<file path="config.mk">
export PLATFORM = asap7
export DESIGN_NAME = feature_fwft
export DESIGN_NICKNAME = d
export VERILOG_FILES = /design/src/rtl/feature_pkg.sv /design/src/rtl/feature_fifo_mem.sv /design/src/rtl/feature_fwft.sv
export SDC_FILE = /design/constraint.sdc
export NUM_CORES = 1
export LEC_CHECK = 0
export BUFFER_PORTS_ARGS = -buffer_cell BUFx2_ASAP7_75t_R
export CORE_MARGIN = 1
export CORE_UTILIZATION = 45
export CORNER = WC
export DETAILED_ROUTE_END_ITERATION = 7
export PLACE_DENSITY = 0.65
export SYNTH_ARGS = -nofsm -noshare
export SYNTH_HDL_FRONTEND = slang
export SYNTH_HIERARCHICAL = 1
export SYNTH_MINIMUM_KEEP_SIZE = 0
export SYNTH_SLANG_ARGS = --single-unit
</file>
<file path="constraint.sdc">
# times in ps, capacitances in fF
create_clock -name clk -period 430 [get_ports clk]
set_input_delay 64.5 -clock clk [delete_from_list [all_inputs] [get_ports clk]]
set_output_delay 64.5 -clock clk [all_outputs]
set_load 2 [all_outputs]
</file>
<file path="src/rtl/feature_pkg.sv">
// Shared types and defaults for the feature-stream FWFT buffer.
package feature_pkg;
  localparam int FEATURE_W          = 8;
  localparam int FWFT_DEFAULT_DEPTH = 16;

  typedef logic [FEATURE_W-1:0] feature_t;
endpackage

</file>
<file path="src/rtl/feature_fifo_mem.sv">
// Storage behind the head register: synchronous write, asynchronous read, no reset.
module feature_fifo_mem
  import feature_pkg::*;
#(
  parameter int DATA_WIDTH = FEATURE_W,
  parameter int WORDS      = FWFT_DEFAULT_DEPTH - 1,
  parameter int AW         = 4
) (
  input  logic                  clk,
  input  logic                  wr_en,
  input  logic [AW-1:0]         wr_addr,
  input  logic [DATA_WIDTH-1:0] wr_data,
  input  logic [AW-1:0]         rd_addr,
  output logic [DATA_WIDTH-1:0] rd_data
);

  logic [DATA_WIDTH-1:0] mem [WORDS];

  always_ff @(posedge clk) begin
    if (wr_en) mem[wr_addr] <= wr_data;
  end

  assign rd_data = mem[rd_addr];

endmodule

</file>
<file path="src/rtl/feature_fwft.sv">
// First-word-fall-through buffer: head register plus a DEPTH-1 word memory.
// The input is sampled every clock; samples arriving while full are dropped.
module feature_fwft
  import feature_pkg::*;
#(
  parameter int DATA_WIDTH = FEATURE_W,
  parameter int DEPTH      = FWFT_DEFAULT_DEPTH
) (
  input  logic                  clk,
  input  logic                  rst,
  input  logic                  rd_en,
  input  logic [DATA_WIDTH-1:0] in_feature,
  output logic [DATA_WIDTH-1:0] out_feature
);

  localparam int MEM_WORDS = DEPTH - 1;
  localparam int AW        = $clog2(DEPTH);
  localparam int CW        = $clog2(DEPTH) + 1;

  logic [AW-1:0]         rd_ptr, wr_ptr;
  logic [CW-1:0]         count;
  logic                  head_valid;
  logic [DATA_WIDTH-1:0] mem_rdata;

  logic pop, accept, mem_empty, mem_we, load_mem, load_in, head_clr;

  // count includes the head word, so the memory holds count-1 words when the head is valid
  always_comb begin
    pop       = rd_en && head_valid;
    accept    = (count < CW'(DEPTH)) || pop;
    mem_empty = (count <= CW'(1));
    load_mem  = pop && !mem_empty;
    load_in   = accept && (!head_valid || (pop && mem_empty));
    head_clr  = pop && mem_empty && !accept;
    mem_we    = accept && head_valid && !(pop && mem_empty);
  end

  feature_fifo_mem #(
    .DATA_WIDTH (DATA_WIDTH),
    .WORDS      (MEM_WORDS),
    .AW         (AW)
  ) u_mem (
    .clk     (clk),
    .wr_en   (mem_we),
    .wr_addr (wr_ptr),
    .wr_data (in_feature),
    .rd_addr (rd_ptr),
    .rd_data (mem_rdata)
  );

  always_ff @(posedge clk) begin
    if (rst) begin
      rd_ptr      <= '0;
      wr_ptr      <= '0;
      count       <= '0;
      head_valid  <= 1'b0;
      out_feature <= '0;
    end else begin
      if (load_in)       out_feature <= in_feature;
      else if (load_mem) out_feature <= mem_rdata;
      else if (head_clr) out_feature <= '0;

      if (load_in)       head_valid <= 1'b1;
      else if (head_clr) head_valid <= 1'b0;

      // memory depth is DEPTH-1, not a power of two, so wrap explicitly
      if (load_mem)
        rd_ptr <= (rd_ptr == AW'(MEM_WORDS - 1)) ? '0 : rd_ptr + 1'b1;
      if (mem_we)
        wr_ptr <= (wr_ptr == AW'(MEM_WORDS - 1)) ? '0 : wr_ptr + 1'b1;

      case ({accept, pop})
        2'b10:   count <= count + 1'b1;
        2'b01:   count <= count - 1'b1;
        default: count <= count;
      endcase
    end
  end

endmodule

</file>
==> results.cfg, run 1 <==
[critical_path]
cp-start-kind = flip-flop
critical_path_class = flip-flop to flip-flop
arrival_ps = 568
crit_path_end_kind = flip-flop
critPathRequiredTime_ps = 532
cp_max_fo = 10

[sta]
fin_crit_ps = 466
slew_headroom_pct = 59.8
min_period_over_period_pct = 108
fin_setup_tns_ps = -1866
hold_violations = 0
hold_slack_ps = 17.4
rsz0062_at_grt = yes
setup_viol = 88
tightest_slew_ps = 129
fmax_mhz = 2150
worst_slack_ps = -36.0
fin_skew_ps = 8.79
drv_slew = 0

[cells_and_area]
antenna_cells = 0
seq_area_um2 = 41.4
drive_above_1_share_pct = 36.7
stdcell_count = 962
multiInputGateArea_um2 = 50.0
syn2layout_area_growth_pct = 12.8
layout.nets = 850
num-fill-cells = 1054

[placed_design]
port_buffers = 18
place.gp.congestion = 0.578
dp_cells = 907
post-dp-hpwl_um = 1390

[die]
die_w_um = 17.0
start_util_pct = 45.5
io_pins = 19
core_um2 = 221
dieArea_um2 = 288
die_y_um = 17.0
rows = 55

[cts]
htreeDepth = 4
cts-buffers-inserted = 17
clock-sinks = 142
cts_tree = built
worstSkewPairLatency_ps = 125
path_clk_slew_ps = 25
root_buffer = BUFx4
clockBufferDepth = 2

[pwr]
power_density_nw_per_um2 = 7370
p_seq_share_pct = 45.0
finalPower_mw = 0.837
pwr-share-clk_pct = 39.3
power_frac_comb_pct = 15.6
internal_power_mw = 0.632
p_sw_mw = 0.204
peakVddDrop_uv = 3140
p_leak_nw = 1520
switching_share_pct = 24.3

[synthesis]
synth_most_common_cell = DFFHQNx1
synth_top_area_share_pct = 41.1
seq_area_frac_synth_pct = 41.1
syn_nets = 798
synth_top_area_cell = DFFHQNx1
ys_seq_elements = 142
synthTopCellsByCount = DFFHQNx1, NAND2x1, OA21x2, INVx1, AO21x1
synth-main-ff-cell = DFFHQNx1
synth_comb_area_leader = compound AO/OA/AOI/OAI gates
yosys_warnings = 33
syn_inst = 787
synth.area.top_cells = DFFHQNx1, NAND2x1, OA21x2
synth-simple-area-share_pct = 22.3
synth_area_um2 = 101
synth_compound_area_share_pct = 25.9
synth_cell_types = 35
synth.avg_cell_area_um2 = 0.128
async_flop_share_pct = 0
synth_xor_xnor_area_share_pct = 0.159
synth_fa_ha_area_share_pct = 0

[detailed_routing]
drt-pass1-iter-count = 4
drt_iter0_drc = 172
wire_per_inst_um = 2.19
ant_nets = 0
routed_wl_um = 2110
drc_errors = 0
dr_total_vias = 6966
viasPerCell = 7.24

[global_routing]
grt_start_max_net_pins = 33
grt_overflow = 0
grt_pass1_wl_um = 3210
grt_pass1_vias = 6170
track_usage_pct = 8.88

[outcome]
violations = negative setup slack
outcome = finished with violations

[job]
cap_violations = 0

[min_path]
hold_class = primary input to flip-flop
==> registers in the layout (all words and copies together) (netlist names) <==
register     flops
count            5
head_valid       1
out_feature      8
rd_ptr           4
u_mem/mem      120
wr_ptr           4
==> metal layers <==
layer | track usage, % | wire (µm) | vias up
M1 | - | - | 2755
M7 | 0 | 0 | -
M6 | 0 | 0 | 0
M5 | 1.51 | 25 | 0
M2 | 21.8 | 882 | 3811
M3 | 17.7 | 1040 | 377
M4 | 2.12 | 161 | 23
==> repair_timing <==
action | CTS | global route
endpoints found under the setup margin | 106 | 114
hold endpoints to repair | 5 | 0
cloned | 6 | 4
setup buffers | 1 | 9
pin swaps | 7 | 19
hold buffers | 3 | 0
gates resized for setup | 33 | 20
==> cells in the final DEF, fill, tap and decap left out, types with 7 or more instances in the layout <==
cell type / instances
INVx1: 77
OR3x1: 18
BUFx3: 9
AND2x2: 13
AO221x1: 8
OA21x2: 93
NAND2x2: 10
AND3x1: 35
BUFx4f: 8
AO21x1: 77
DFFHQNx1: 142
BUFx2: 48
BUFx6f: 25
AOI21x1: 7
OA211x2: 46
BUFx10: 18
NAND2x1: 113
NOR2x1: 44
==> kinds of logic after synthesis <==
kind of cell,after synthesis
XOR/XNOR,1
AO/OA/AOI/OAI,248
buffers and inverters,145
AND/OR/NAND/NOR,251
flip-flops,142
==> worst paths after layout <==
| kind | to | slack, ps | startpoint | cells after the start |
|---|---|---|---|---|
| worst min-delay path | u_mem/mem[1][5]$_DFFE_PP_ | 17 | in_feature[5] | 2 |
| worst max register to register | u_mem/mem[4][3]$_DFFE_PP_ | -36 | count[4]$_SDFFE_PP0P_ | 9 |
| worst min register to register | u_mem/mem[6][1]$_DFFE_PP_ | 96 | u_mem/mem[6][1]$_DFFE_PP_ | 2 |
| worst max-delay path | u_mem/mem[4][3]$_DFFE_PP_ | -36 | count[4]$_SDFFE_PP0P_ | 9 |
==> power by group through the flow <==
stage          clock network, mW  registers [mW]  logic (mW)
2_1_floorplan                  0           0.385       0.110
3_3_place_gp                   0           0.387       0.123
3_5_place_dp                   0           0.387       0.125
4_1_cts                    0.332           0.377       0.127
5_1_grt                    0.341           0.379       0.136
6_report                   0.329           0.377       0.131
==> metrics by stage <==
step / utilization (%) / area, µm² / worst slack [ps]
floorplan: - / 102 / -65.6
global placement: 46.9 / 104 / -35.1
detailed placement: 46.9 / 104 / -39.5
CTS: 50.5 / 112 / -38.0
global route: 51.3 / 114 / -47.0
finish: 51.3 / 114 / -36.0
==> area by class of cell <==
type | count | area share, %
inverter | 85 | 3.43
sequential | 142 | 36.5
clock buffer | 25 | 4.51
clock inverter | 7 | 0.796
tap | 110 | 2.82
multi-input combinational | 503 | 44.0
timing repair inverter | 1 | 0.0642
timing repair buffer | 89 | 7.95
==> critical path: stages (launching register included) <==
cell,delay [ps]
DFFHQNx1,91
AND5x1,45
OR3x1,56
INVx2,21
INVx2,14
OR3x1,57
OR3x1,58
BUFx6f,41
NAND2x1,22
OA21x2,35
No activity file was read; power rests on OpenSTA's default activity.
==> run 2: changes to the inputs <==
PLACE_DENSITY = 0.73   (was 0.65)
==> results.cfg, run 2 (synthesis gave the netlist of run 1 again) <==
[outcome]
outcome = finished with violations
violations = negative setup slack

[sta]
hold_violations = 0
rsz0062_at_grt = yes
tightest_slew_ps = 128
drv_slew = 0
fin_crit_ps = 466
slew_headroom_pct = 60.1
fin_setup_tns_ps = -2698
min_period_over_period_pct = 108
worst_slack_ps = -36.1
fmax_mhz = 2150
setup_viol = 114
fin_skew_ps = 8.34

[cells_and_area]
layout.nets = 843
finish.utilization_pct = 50.5
stdcell_area_um2 = 112
final_common_cell = DFFHQNx1
top_register = u_mem/mem
largestRegisters = u_mem/mem: 120 flops, out_feature: 8 flops, count: 5 flops
syn2layout_area_growth_pct = 11.0
drive_above_1_share_pct = 35.9
largest_reg_flops = 120
antenna_cells = 0
final_cell_mix = DFFHQNx1, NAND2x1, OA21x2
num-fill-cells = 1027

[critical_path]
arrival_ps = 568
cpMostUsedCell = OR3x1
critical_path_buf_inv_count = 3
crit_path_end_kind = flip-flop
cp_max_fo = 16
cp-start-kind = flip-flop
crit_path_max_incr_delay_ps = 90
cpMaxStageDelayCell = DFFHQNx1
crit_family = simple AND/OR/NAND/NOR gates
critical_path_class = flip-flop to flip-flop
crit_chain = AND5x1 -> OR3x1 -> INVx2 -> INVx2 -> OR3x1 -> OR3x1 -> BUFx6f -> NAND2x1 -> OA21x2
critPathRequiredTime_ps = 531

[detailed_routing]
viasPerCell = 7.19
wl_m4_um = 181
routed-wl-m3_um = 928
drc_errors = 0
routed_wl_um = 1980
ant_nets = 0
wire_per_inst_um = 2.08
wl_m2_um = 844
dr_total_vias = 6848
drt_iter0_drc = 185
drt-pass1-iter-count = 6

[global_routing]
track_usage_pct = 8.46
grt_overflow = 0
grt_pass1_vias = 6024
grt_start_max_net_pins = 28
grt_pass1_wl_um = 3080

[cts]
path_clk_slew_ps = 23
clockBufferDepth = 2
root_buffer = BUFx4
cts-buffers-inserted = 17
htreeDepth = 4
clock-sinks = 142
cts_tree = built
worstSkewPairLatency_ps = 125

[placed_design]
post-dp-hpwl_um = 1260
port_buffers = 18
place.gp.congestion = 0.581
placed_cell_area_um2 = 104
pre_cts_ws_ps = -37.5

[die]
core_um2 = 221
dieArea_um2 = 288
rows = 55
die_w_um = 17.0
io_pins = 19
die_y_um = 17.0
start_util_pct = 45.5

[job]
cap_violations = 0

[pwr]
power_density_nw_per_um2 = 7310
p_leak_nw = 1490
peakVddDrop_uv = 3150

[min_path]
hold_class = primary input to flip-flop
run 2: cell types whose count changed in the layout (fill, tap and decap cells not counted), moves of 2 or more:
cell,before,now
BUFx4f,8,2
AND4x2,1,3
NAND2x2,10,6
AND4x1,4,2
NAND2x1,113,117
BUFx6f,25,23
BUFx3,9,11
run 2: what timing repair did:
action                                  CTS  global route
resized for setup                        20             6
pin swaps                                 2             4
cloned                                    4             2
endpoints found under the setup margin  128           128
setup buffers                             3             1
hold buffers                              3             0
hold endpoints to repair                  4             0
run 2: power by group:
group	switching (mW)	internal (mW)	total, mW
clock	0.120	0.194	0.314
sequential	0.0192	0.357	0.377
combinational	0.0529	0.0729	0.127
run 2: metal layers:
metal	global-route usage, %	vias up
M7	0	-
M6	0	0
M5	1.70	2
M4	1.86	34
M3	15.9	321
M2	21.9	3752
M1	-	2739
run 2: area by class of cell:
type / count / area (µm²) / share of cell area (%)
timing repair buffer: 83 / 8.27 / 7.39
multi-input combinational: 503 / 49.6 / 44.3
clock buffer: 24 / 4.96 / 4.43
inverter: 85 / 3.91 / 3.49
clock inverter: 6 / 0.510 / 0.456
sequential: 142 / 41.4 / 37.0
tap: 110 / 3.21 / 2.87
run 2: metrics by stage:
step           instances  hold slack [ps]  power, mW
3_3_place_gp         910             96.5      0.509
6_report             953             16.6      0.818
2_1_floorplan        787             77.2      0.495
3_5_place_dp         910             96.2      0.510
4_1_cts              950             16.6      0.819
5_1_grt              953             12.5      0.838
run 2: final timing paths:
path / startpoint / end / slack, ps / cells after the start
max: count[4]$_SDFFE_PP0P_ / u_mem/mem[4][4]$_DFFE_PP_ / -36 / 9
min reg2reg: u_mem/mem[6][0]$_DFFE_PP_ / u_mem/mem[6][0]$_DFFE_PP_ / 96 / 2
max reg2reg: count[4]$_SDFFE_PP0P_ / u_mem/mem[4][4]$_DFFE_PP_ / -36 / 9
min: in_feature[7] / u_mem/mem[3][7]$_DFFE_PP_ / 17 / 2
==> run 3: changes to the inputs <==
CORE_UTILIZATION = 33   (was 45)
GPL_TIMING_DRIVEN = 0   (was unset)
PLACE_DENSITY = 0.6   (was 0.73)
==> results.cfg, run 3 (synthesis gave the netlist of run 1 again) <==
[outcome]
outcome = finished with violations
violations = negative setup slack

[critical_path]
arrival_ps = 612
crit_path_end_kind = flip-flop
critical_path_class = flip-flop to flip-flop
cp_max_fo = 8
critPathRequiredTime_ps = 532
cp-start-kind = flip-flop

[cells_and_area]
final_cell_mix = DFFHQNx1, NAND2x1, OA21x2
largest_reg_flops = 120
drive_above_1_share_pct = 42.0
layout.nets = 903
final_common_cell = DFFHQNx1
num-fill-cells = 1459
antenna_cells = 0
top_register = u_mem/mem
stdcell_count = 1033
largestRegisters = u_mem/mem: 120 flops, out_feature: 8 flops, count: 5 flops
syn2layout_area_growth_pct = 22.9

[cts]
cts-buffers-inserted = 17
htreeDepth = 4
cts_tree = built
root_buffer = BUFx4
clock-sinks = 142
clockBufferDepth = 2
worstSkewPairLatency_ps = 123
path_clk_slew_ps = 24

[detailed_routing]
routed-wl-m3_um = 1170
routed_wl_um = 2430
dr_total_vias = 7393
drc_errors = 0
wl_m2_um = 1060
ant_nets = 0
wl_m4_um = 169
drt-pass1-iter-count = 4
wire_per_inst_um = 2.35
viasPerCell = 7.16
drt_iter0_drc = 135

[placed_design]
port_buffers = 17
post-dp-hpwl_um = 1570
dp_cells = 932
place.gp.congestion = 0.594

[min_path]
hold_class = primary input to flip-flop

[global_routing]
grt_pass1_wl_um = 3500
grt_pass1_vias = 6193
grt_overflow = 0
track_usage_pct = 7.42
grt_start_max_net_pins = 17

[sta]
hold_slack_ps = 21.5
tightest_slew_ps = 116
drv_slew = 0
fin_crit_ps = 510
fin_skew_ps = 8.09
fmax_mhz = 1960
min_period_over_period_pct = 119
hold_violations = 0
setup_viol = 128
rsz0062_at_grt = yes
worst_slack_ps = -80.1
slew_headroom_pct = 63.8

[die]
dieArea_um2 = 379
core_um2 = 301
start_util_pct = 33.4
die_y_um = 19.5
io_pins = 19
die_w_um = 19.5
rows = 64

[pwr]
p_leak_nw = 1890
power_density_nw_per_um2 = 6890
peakVddDrop_uv = 2770

[job]
cap_violations = 0
==> run 3: cell count changes in the layout (fill, tap and decap cells not counted), sizes merged <==
cell     previous run  this run
BUF               107       170
CKINVDC             0         1
INV                91        92
NAND2             123       121
AND2               16        15
==> run 3: power breakdown <==
part | leakage (nW) | internal, mW | switching, mW
Combinational | 1330 | 0.0809 | 0.0578
Clock | 119 | 0.204 | 0.132
Sequential | 440 | 0.357 | 0.0193
==> run 3: layer usage <==
layer	global-route usage, %	share of wire (%)	vias to the layer above
M1	-	-	2858
M2	18.8	44	4131
M6	0	0	0
M3	14.2	48	361
M7	0	0	-
M4	1.66	6.9	41
M5	1.47	1.3	2
==> run 3: through the flow <==
stage	area (µm²)	setup WS (ps)	utilization (%)	TNS [ps]	total power, mW
3_3_place_gp	107	-106	35.5	-5514	0.514
2_1_floorplan	102	-65.6	-	-1879	0.495
6_report	124	-80.1	41.1	-7384	0.853
5_1_grt	124	-86.8	41.1	-8508	0.872
3_5_place_dp	107	-103	35.5	-5467	0.515
4_1_cts	119	-70.8	39.3	-4466	0.848
==> run 3: worst paths after layout <==
| kind | depth (start not counted) | slack [ps] | end | from |
|---|---|---|---|---|
| setup / recovery | 10 | -80 | u_mem/mem[4][5]$_DFFE_PP_ | count[2]$_SDFFE_PP0P_ |
| hold reg to reg | 1 | 95 | count[2]$_SDFFE_PP0P_ | count[2]$_SDFFE_PP0P_ |
| hold / removal | 4 | 21 | rd_ptr[2]$_SDFFE_PP0P_ | rst |
| setup reg to reg | 10 | -80 | u_mem/mem[4][5]$_DFFE_PP_ | count[2]$_SDFFE_PP0P_ |
==> run 3: area by class of cell <==
cell class                      count  area (µm²)  share of cell area [%]
Buffer                             60        8.95                    7.23
Sequential cell                   142        41.4                    33.5
Clock buffer                       24        5.10                    4.12
Inverter                           85        3.86                    3.12
Tap cell                          128        3.73                    3.02
Timing Repair Buffer               86        9.65                    7.80
Clock inverter                      8       0.962                   0.778
Multi-Input combinational cell    500        50.1                    40.5
==> run 3: what timing repair did <==
item | 4_1_cts | 5_1_grt
endpoints found under the hold margin | 28 | 0
resized for setup | 28 | 68
setup endpoints to repair | 128 | 128
pin swaps | 12 | 15
hold buffers | 11 | 0
setup buffers | 30 | 12
gates cloned | 6 | 11
==> run 3: worst max-delay path: stages (launching register included) <==
cell and delay, ps:
DFFHQNx1 104, AND5x1 53, OR3x1 56, INVx2 22, INVx2 13, OR3x1 55
OR3x1 64, BUFx6f 42, BUFx12f 30, NAND2x1 14, OA21x2 33
